==> config.mk <==
export PLATFORM = asap7
export DESIGN_NAME = output_vc_credit_tracker
export DESIGN_NICKNAME = d
export VERILOG_FILES = /design/src/rtl/output_vc_credit_tracker.sv
export SDC_FILE = /design/constraint.sdc
export NUM_CORES = 1
export LEC_CHECK = 0
export ABC_AREA = 1
export BUFFER_PORTS_ARGS = -buffer_cell BUFx2_ASAP7_75t_R
export CAP_MARGIN = 15
export CELL_PAD_IN_SITES_DETAIL_PLACEMENT = 0
export CELL_PAD_IN_SITES_GLOBAL_PLACEMENT = 2
export CORE_ASPECT_RATIO = 1.2
export CORE_MARGIN = 2.5
export CORE_UTILIZATION = 34
export CORNER = BC
export CTS_BUF_LIST = BUFx4_ASAP7_75t_R BUFx8_ASAP7_75t_R
export CTS_CLUSTER_DIAMETER = 5
export DETAILED_ROUTE_END_ITERATION = 6
export PLACE_DENSITY_LB_ADDON = 0.1
export SLEW_MARGIN = 15
export SYNTH_ARGS = -nofsm -noshare
export SYNTH_HDL_FRONTEND = slang
export SYNTH_SLANG_ARGS = --single-unit
==> constraint.sdc <==
# times in ps, capacitances in fF
create_clock -name clk -period 370 [get_ports clk]
set_clock_uncertainty 20 [all_clocks]
set_input_delay 92.5 -clock clk [delete_from_list [all_inputs] [get_ports clk]]
set_output_delay 92.5 -clock clk [all_outputs]
set_load 1 [all_outputs]
==> src/rtl/output_vc_credit_tracker.sv <==
// Downstream VC credit and allocation tracker for one router output port.
// Reports per-VC availability, credit readiness and sticky protocol errors.
module output_vc_credit_tracker #(
    parameter int NUM_VC    = 4,
    parameter int BUF_DEPTH = 4,
    parameter int ATOMIC_VC = 0,
    parameter int VC_BITS   = $clog2(NUM_VC),
    parameter int CNT_W     = $clog2(BUF_DEPTH + 1)
) (
    input  logic                          clk,
    input  logic                          reset,
    input  logic                          alloc_valid,
    input  logic [VC_BITS-1:0]            alloc_vc,
    input  logic                          send_valid,
    input  logic [VC_BITS-1:0]            send_vc,
    input  logic                          send_tail,
    input  logic [NUM_VC-1:0]             credit_in,
    output logic [NUM_VC-1:0]             vc_avail,
    output logic [NUM_VC-1:0]             has_credit,
    output logic [NUM_VC-1:0]             vc_busy,
    output logic [NUM_VC*CNT_W-1:0]       credit_count,
    output logic [$clog2(NUM_VC+1)-1:0]   num_free_vcs,
    output logic [3:0]                    err_flags,
    output logic [2*NUM_VC-1:0]           vc_state_dbg
);

    localparam int                NF_W   = $clog2(NUM_VC + 1);
    localparam logic [CNT_W-1:0]  FULL_C = CNT_W'(BUF_DEPTH);
    localparam logic [CNT_W:0]    FULL_W = (CNT_W + 1)'(BUF_DEPTH);

    typedef enum logic [1:0] {
        ST_IDLE   = 2'd0,
        ST_ACTIVE = 2'd1,
        ST_DRAIN  = 2'd2
    } vc_state_t;

    vc_state_t          state_q [NUM_VC];
    vc_state_t          state_d [NUM_VC];
    logic [CNT_W-1:0]   cnt_q   [NUM_VC];
    logic [CNT_W-1:0]   cnt_d   [NUM_VC];
    logic [CNT_W:0]     sum     [NUM_VC];
    logic [NUM_VC-1:0]  alloc_hit;
    logic [NUM_VC-1:0]  send_hit;
    logic [NUM_VC-1:0]  send_ok;
    logic [3:0]         err_set;
    logic [3:0]         err_q;

    always_comb begin
        alloc_hit = '0;
        send_hit  = '0;
        send_ok   = '0;
        err_set   = '0;
        for (int v = 0; v < NUM_VC; v++) begin
            sum[v]     = '0;
            state_d[v] = state_q[v];
            cnt_d[v]   = cnt_q[v];
        end
        for (int v = 0; v < NUM_VC; v++) begin
            alloc_hit[v] = alloc_valid && (alloc_vc == VC_BITS'(v));
            send_hit[v]  = send_valid && (send_vc == VC_BITS'(v));
            // Send judged against the registered state, so a same-cycle alloc cannot legalise it.
            send_ok[v]   = send_hit[v] && (state_q[v] == ST_ACTIVE) && (cnt_q[v] != '0);
            if (send_hit[v] && (cnt_q[v] == '0))        err_set[0] = 1'b1;
            if (send_hit[v] && (state_q[v] != ST_ACTIVE)) err_set[1] = 1'b1;
            if (alloc_hit[v] && (state_q[v] != ST_IDLE))  err_set[2] = 1'b1;

            sum[v] = {1'b0, cnt_q[v]} - {{CNT_W{1'b0}}, send_ok[v]}
                                      + {{CNT_W{1'b0}}, credit_in[v]};
            if (sum[v] > FULL_W) begin
                cnt_d[v]   = FULL_C;
                err_set[3] = 1'b1;
            end else begin
                cnt_d[v] = sum[v][CNT_W-1:0];
            end

            case (state_q[v])
                ST_IDLE: begin
                    if (alloc_hit[v]) state_d[v] = ST_ACTIVE;
                end
                ST_ACTIVE: begin
                    if (send_ok[v] && send_tail) begin
                        if ((ATOMIC_VC != 0) && (cnt_d[v] != FULL_C)) state_d[v] = ST_DRAIN;
                        else                                           state_d[v] = ST_IDLE;
                    end
                end
                ST_DRAIN: begin
                    if (cnt_d[v] == FULL_C) state_d[v] = ST_IDLE;
                end
                default: state_d[v] = ST_IDLE;
            endcase
        end
    end

    always_ff @(posedge clk or negedge reset) begin
        if (!reset) begin
            for (int v = 0; v < NUM_VC; v++) begin
                state_q[v] <= ST_IDLE;
                cnt_q[v]   <= FULL_C;
            end
            err_q <= '0;
        end else begin
            for (int v = 0; v < NUM_VC; v++) begin
                state_q[v] <= state_d[v];
                cnt_q[v]   <= cnt_d[v];
            end
            err_q <= err_q | err_set;
        end
    end

    always_comb begin
        vc_avail     = '0;
        has_credit   = '0;
        vc_busy      = '0;
        credit_count = '0;
        vc_state_dbg = '0;
        for (int v = 0; v < NUM_VC; v++) begin
            vc_busy[v]    = (state_q[v] != ST_IDLE);
            has_credit[v] = (cnt_q[v] != '0);
            // Atomic mode only hands out a VC whose downstream buffer is completely empty.
            vc_avail[v]   = (state_q[v] == ST_IDLE) &&
                            ((ATOMIC_VC != 0) ? (cnt_q[v] == FULL_C) : (cnt_q[v] != '0));
            credit_count[v*CNT_W +: CNT_W] = cnt_q[v];
            vc_state_dbg[2*v +: 2]         = state_q[v];
        end
    end

    always_comb begin
        num_free_vcs = '0;
        for (int v = 0; v < NUM_VC; v++) begin
            num_free_vcs = num_free_vcs + NF_W'(vc_avail[v]);
        end
    end

    assign err_flags = err_q;

endmodule

-- Yosys cells after proc, flatten, opt, wreduce, memory -nomap -nowiden
Index checks and enable logic that the tools add are counted.
- register bits after elaboration: 24
- bits in latches: 0
- memory bits (writable): 0
- bits in read-only memories: 0
- output and inout bits: 39
- logic and storage cells: 153
- memories kept: 0
- add/subtract/negate cells: 11
- multiply operators: 0
- divide/modulo/power cells: 0
- order comparisons: 4
- eq/ne operators: 34
- shifts and indexed selects: 0
- muxes and demuxes: 36
- bitwise logic cells: 1
- reduce and logical (&&, ||, !) cells: 58
- operators by type and width (cell ; count):
    $logic_and A1 B1 Y1 ; 36
    $mux W2 ; 12
    $pmux W2 S3 ; 4
    $add A4 B1 Y4 ; 4
    $eq A2 B2 Y1 const B ; 8
    $gt A4 B3 Y1 const B ; 4
    $mux W1 ; 16
    $ne A2 B1 Y1 const B ; 8
    $ne A2 B2 Y1 const B ; 8
    $sub A3 B1 Y4 ; 4
    $eq A2 B1 Y1 const B ; 6
    $eq A3 B3 Y1 const B ; 4
    $logic_not A2 Y1 ; 6
    $logic_not A3 Y1 ; 4
    $mux W3 ; 4
    $reduce_and A3 Y1 ; 4
    $reduce_bool A3 Y1 ; 4
    $reduce_bool A2 Y1 ; 4
    $or A4 B4 Y4 ; 1
    $add A2 B1 Y3 ; 1
    $add A3 B1 Y3 ; 1
    $add A1 B1 Y2 ; 1

-- Depth between registers and ports, before layout
Gate-level depths: netlist of run 1.
- depth after elaboration: 12
- depth in mapped cells: 13

-- Worst setup path after synthesis of run 1
No wires, ideal clock.
- path kind: input to register
- from: input port send_vc[0]
- to: register cnt_q (netlist bit credit_count[0])
- library setup time: 14.6 ps
- data arrival time: 295.5 ps
- data required time: 335.4 ps
- path slack: 39.9 ps
- stages: 13
- cell sequence: BUFx4f -> INVx1 -> AND3x1 -> INVx1 -> NOR2x1 -> NOR2x1 -> OA21x2 -> FAx1 -> XOR2x2 -> AND2x2 -> INVx1 -> OAI21x1 -> AND2x2
- RTL lines (element ; line ; source):
    start, declared ; 15 ; input logic [VC_BITS-1:0] send_vc,
    end signal, assigned by index ; 104 ; cnt_q[v] <= cnt_d[v];
    end, declared ; 39 ; logic [CNT_W-1:0] cnt_q [NUM_VC];

-- Worst setup path after layout of run 1
- from: register cnt_q (netlist bit credit_count[0])
- to: output port num_free_vcs[1]
- word-level cells in the longest chain between the ends: 5
- RTL lines (element ; line ; source):
    $reduce_bool A3 Y1 ; 121 ; ((ATOMIC_VC != 0) ? (cnt_q[v] == FULL_C) : (cnt_q[v] != '0));
    $logic_and A1 B1 Y1 ; 120 ; vc_avail[v] = (state_q[v] == ST_IDLE) &&
    $add A1 B1 Y2 ; 130 ; num_free_vcs = num_free_vcs + NF_W'(vc_avail[v]);
    $add A2 B1 Y3 ; 130 ;
    $add A3 B1 Y3 ; 130 ;
    end, declared ; 22 ; output logic [$clog2(NUM_VC+1)-1:0] num_free_vcs,
No other way between the ends.

==> results of run 1 <==
worst max-delay path, delay by kind of cell, from the launching register on:
kind | cells | cell delay [ps]
adder cells (fa/ha/maj) | 1 | 32
buffers and inverters | 2 | 24
flip-flops | 1 | 56
XOR/XNOR | 1 | 25
AND/OR/NAND/NOR | 3 | 67
layout by cell type (no fill, tap or decap), types with 12 or more instances in the layout:
cell type	count
AND3x1	12
AOI21x1	12
BUFx2	46
BUFx3	13
DFFASRHQNx1	20
INVx1	42
NAND2x1	12
NOR2x1	20
OAI21x1	13
TIEHIx1	20
metal layers:
layer | part of all wire | wire [um] | vias to the layer above | global-route usage
M1 | - | - | 721 | -
M2 | 0.38 | 213 | 960 | 0.0771
M3 | 0.45 | 253 | 80 | 0.0704
M4 | 0.091 | 51 | 28 | 0.0171
M5 | 0.070 | 39 | 0 | 0.0180
M6 | 0 | 0 | 0 | 0
M7 | 0 | 0 | - | 0
registers in the layout, indices dropped and copies added, names as in the netlist:
register	count
credit_count	12
err_flags	4
vc_state_dbg	4
where the power goes:
group | total [uW] | switching (uW) | internal (uW)
combinational | 484 | 258 | 225
sequential | 147 | 32.4 | 114
clock | 57.7 | 26.1 | 31.6
through the flow:
step	setup WS [ps]	hold WS (ps)	area (um^2)	util	total power, uW
3_5_place_dp	28.1	30.6	30.2	0.442	611
3_3_place_gp	25.4	31.2	30.2	0.442	612
6_report	13.2	30.5	31.5	0.461	688
5_1_grt	-0.794	32.8	31.5	0.461	726
4_1_cts	0.492	31.5	31.0	0.453	676
2_1_floorplan	39.9	29.2	25.4	-	511
how the worst min path moves through the flow:
stage	from	end	slack (ps)	cells after the start
2_1_floorplan	err_flags[3]$_DFF_PN0_	err_flags[3]$_DFF_PN0_	29	3
3_3_place_gp	err_flags[3]$_DFF_PN0_	err_flags[3]$_DFF_PN0_	31	3
3_5_place_dp	err_flags[3]$_DFF_PN0_	err_flags[3]$_DFF_PN0_	31	3
4_1_cts	err_flags[3]$_DFF_PN0_	err_flags[3]$_DFF_PN0_	32	3
5_1_grt	err_flags[3]$_DFF_PN0_	err_flags[3]$_DFF_PN0_	33	3
6_report	err_flags[3]$_DFF_PN0_	err_flags[3]$_DFF_PN0_	31	3
layout make-up:
cell class,instances,area [um^2],area share
multi-input cells,119,13.9,0.440
flip-flops and latches,20,7.58,0.241
repair buffers,59,4.49,0.143
inverters,46,2.11,0.0671
well taps,66,1.92,0.0611
tie cells,24,1.05,0.0333
clock buffers,4,0.481,0.0153
cells by family after synthesis:
family / share of synthesized area
AO/OA/AOI/OAI: 0.182
buffers and inverters: 0.118
flip-flops: 0.311
XOR/XNOR: 0.0591
other: 0.00358
AND/OR/NAND/NOR: 0.284
adder cells (fa/ha/maj): 0.0418
what timing repair did:
item,in CTS,in global routing
pin swaps,0,4
resized for setup,0,1
hold endpoints to repair,0,0
setup buffers,3,6
endpoints found under the setup margin,2,2
==> results.cfg, run 1 <==
[outcome]
run_status = completed

[route]
drt.antenna.violating_nets = 0
drc_errors_left = 0
via_per_inst = 5.29
avgRoutedWirePerCell_um = 1.65
routed-via-count = 1789
drt-total-wl_um = 558
drt_iter0_drc = 55
drtPass1Iterations = 2

[timing]
report.final.setup_viol = 0
tightest_slew_ps = 74.2
final.period_utilization = 0.964
max_clock_freq_ghz = 2.80
rsz0062_at_grt = true
final_report_hold_violation_count = 0
slew_headroom = 0.768
slew_viol_final = 0
fin_crit_ps = 357
setup_total_negative_slack_ps = 0

[setup_path]
crit_fanout = 5
crit_start = credit_count[0]$_DFF_PN0_
reg2reg_setup_slack_ps = 77
startpoint_type = flop
cp.arrival_ps = 244
r2r_end = err_flags[3]$_DFF_PN0_
cp.required_ps = 258
critPathCapture = num_free_vcs[1]
critPathCaptureType = primary output
path_cells = AND3x1, NOR2x1, FAx1, INVx1, AND3x1, XOR2x2, BUFx3
critical-path-max-stage-delay_ps = 56
regToRegStartpoint = credit_count[7]$_DFF_PN0_
most_repeated_library_cell_on_the_critical_path = AND3x1
critical_path.slowest_cell = DFFASRHQNx1
r2r_cells = 9
criticalPathCategory = flop to primary output

[global_route]
grt_start_max_net_pins = 21
grt-ovfl-total = 0
via_count_of_the_first_global_routing_pass = 1711
groute.usage.overall = 0.0373
grt_first_pass_wirelength_um = 887

[synth]
yosysUniqueCellTypes = 29
synth_top_area_cell = DFFASRHQNx1
netlist.area_leader.share = 0.311
synth_area_um2 = 24.4
synth.yosys.seq_area_share = 0.311
syn_area_cell_um2 = 0.124
synthCells = 197
yosys_warnings = 1
yosys_register_bits = 20
synth.cells.most_frequent = INVx1 (42), DFFASRHQNx1 (20), NOR2x1 (20)
post-synth-top-count-cell = INVx1
synth-async-reset-ratio = 1.00
synthTopCellsByArea = DFFASRHQNx1 (31%), INVx1 (7.5%), NOR2x1 (7.2%)
postSynth.topFlopCell = DFFASRHQNx1

[die]
top_level_ports = 52
initial_core_util = 0.357
design.die.area_um2 = 182
rows = 33
design.core.area_um2 = 68.3
die_h_um = 14.3
die-width_um = 12.7

[worst_hold_path]
min_path_type = flop to flop

[finish]
flow.area_growth_from_synthesis_pct = 29.0
n_fill_cell = 394
num_antenna_cells = 0
share_of_layout_cells_above_drive_strength_1 = 0.357
final_net_count = 291
stdcell_count = 338

[clock_network]
cts.reportedPaths.clkPinSlew_ps = 18
tritoncts = done
clock_sinks = 20
ctsLongestPathBuffers = 2
post_cts_hold_buffer_count = 0
htree_levels = 1
cts-buffers-inserted = 3
clkLatencyLatePin_ps = 39
cts.root.buffer_cell = BUFx4

[pwr]
power.density_cell_area_nw_per_um2 = 21900
power.ir.vdd_worst_uv = 2800
leakagePower_uw = 0.0168

[place]
place_inst = 325
port_buffers = 47
gp_routability_congestion = 0.540
place_hpwl_um = 494

[run]
cap_viol_max_count = 0
Power figures use the tool's default switching activity.
==> run 2, diff against run 1 <==
--- a/config.mk
+++ b/config.mk
@@ -19,4 +19,5 @@
 export DETAILED_ROUTE_END_ITERATION = 6
 export PLACE_DENSITY_LB_ADDON = 0.1
+export RECOVER_POWER = 50
 export SLEW_MARGIN = 15
 export SYNTH_ARGS = -nofsm -noshare
--- a/constraint.sdc
+++ b/constraint.sdc
@@ -4,3 +4,3 @@
 set_input_delay 92.5 -clock clk [delete_from_list [all_inputs] [get_ports clk]]
 set_output_delay 92.5 -clock clk [all_outputs]
-set_load 1 [all_outputs]
+set_load 10 [all_outputs]
==> results.cfg, run 2 (synthesis results as in run 1) <==
[place]
place_hpwl_um = 511
gp_routability_congestion = 0.520
post-place-ws_ps = 25.4
detailed_place.area_um2 = 30.4
port_buffers = 47
place_inst = 326

[die]
design.core.area_um2 = 68.3
design.die.area_um2 = 182
die_h_um = 14.3
initial_core_util = 0.357
die-width_um = 12.7
rows = 33
top_level_ports = 52

[setup_path]
cp.required_ps = 258
regToRegStartpoint = credit_count[7]$_DFF_PN0_
cp.arrival_ps = 248
crit_start = credit_count[10]$_DFF_PN0_
criticalPathCategory = flop to primary output
crit_fanout = 4
critPathCaptureType = primary output
startpoint_type = flop

[run]
cap_viol_max_count = 0

[clock_network]
cts-buffers-inserted = 3
post_cts_hold_buffer_count = 0
tritoncts = done
cts.reportedPaths.clkPinSlew_ps = 17
ctsLongestPathBuffers = 2
clkLatencyLatePin_ps = 39
clock_sinks = 20
htree_levels = 1
cts.root.buffer_cell = BUFx4

[route]
drt-total-wl_um = 584
routed-via-count = 1797
via_per_inst = 5.33
drtPass1Iterations = 3
avgRoutedWirePerCell_um = 1.73
drt_iter0_drc = 57
drt.antenna.violating_nets = 0
drc_errors_left = 0

[finish]
layout_commonest_cell = BUFx2
number_of_flip_flops_under_the_largest_register_name = 12
share_of_layout_cells_above_drive_strength_1 = 0.373
mostFrequentLayoutCells = BUFx2 (47), INVx1 (40), DFFASRHQNx1 (20), TIEHIx1 (20), NOR2x1 (17)
stdcell_count = 337
num_antenna_cells = 0
flow.area_growth_from_synthesis_pct = 29.0
final_net_count = 290
final_design_area_no_fill_um2 = 31.5

[global_route]
groute.usage.overall = 0.0382
grt_first_pass_wirelength_um = 894
grt-ovfl-total = 0
grt_start_max_net_pins = 21
via_count_of_the_first_global_routing_pass = 1781

[pwr]
power.ir.vdd_worst_uv = 3940
power.density_cell_area_nw_per_um2 = 27800
leakagePower_uw = 0.0168

[outcome]
run_status = completed

[timing]
fin_crit_ps = 361
final.period_utilization = 0.975
max_clock_freq_ghz = 2.77
slew_viol_final = 0
report.final.setup_viol = 0
timing.final.ws_setup_ps = 9.43
slew_headroom = 0.775
final_report_hold_violation_count = 0
tightest_slew_ps = 72.1

[worst_hold_path]
hold_path_startpoint = err_flags[3]$_DFF_PN0_
min_path_type = flop to flop
## run 2: cell count changes in the layout (fill, tap and decap cells not counted), moves of 2 or more
cell,previous run,this run
NOR2x1,20,17
NOR2x2,1,4
INVx2,2,4
INVx1,42,40
BUFx3,13,11
## run 2: layout make-up
class	instances	area, um^2
Sequential cell	20	7.58
Inverter	46	2.14
Multi-Input combinational cell	119	13.9
Timing Repair Buffer	58	4.39
Fill cell	421	36.8
Clock buffer	4	0.481
Tap cell	66	1.92
Tie cell	24	1.05
## run 2: worst max-delay path, cell delays in order, from the launching register on
cell and delay (ps):
DFFASRHQNx1 46, NAND2x1 22, NOR2x2 18, NOR2x2 11
FAx1 29, INVx1 13, AND3x1 22, XOR2x2 25
BUFx3 20
## run 2: routing by layer
layer / part of all wire / vias up / track usage / routed length (um)
M1: - / 720 / - / -
M2: 0.38 / 970 / 0.0765 / 220
M3: 0.46 / 82 / 0.0742 / 269
M4: 0.11 / 25 / 0.0219 / 67
M5: 0.046 / 0 / 0.0137 / 27
M6: 0 / 0 / 0 / 0
M7: 0 / - / 0 / 0
## run 2: metrics by stage
stage | setup TNS [ps] | hold slack, ps | total power, uW | utilization
floorplan | 0 | 30.0 | 701 | -
global placement | 0 | 30.0 | 805 | 0.445
detailed placement | 0 | 29.7 | 805 | 0.445
CTS | 0 | 30.4 | 881 | 0.460
global route | -0.328 | 33.1 | 910 | 0.461
finish | 0 | 30.1 | 876 | 0.461
## run 2: report_power, final
group	internal, uW	switching, uW	leakage [uW]	total, uW
Clock	31.6	26.3	0.000381	58.0
Sequential	114	26.9	0.00237	141
Combinational	224	453	0.0141	677
## run 2: worst paths after layout
check | slack, ps | to | cells after the start
worst max-delay path | 9 | num_free_vcs[1] | 8
worst min-delay path | 30 | err_flags[3]$_DFF_PN0_ | 3
worst max register to register | 67 | err_flags[3]$_DFF_PN0_ | 9
worst min register to register | 30 | err_flags[3]$_DFF_PN0_ | 3
max in group asynchronous | 253 | credit_count[8]$_DFF_PN1_ | 1
min in group asynchronous | 41 | credit_count[4]$_DFF_PN0_ | 1
## run 2: what timing repair did
item | in CTS | in global routing
pin swaps | 0 | 3
gates resized for setup | 2 | 4
endpoints found under the setup margin | 2 | 2
setup buffers | 5 | 2
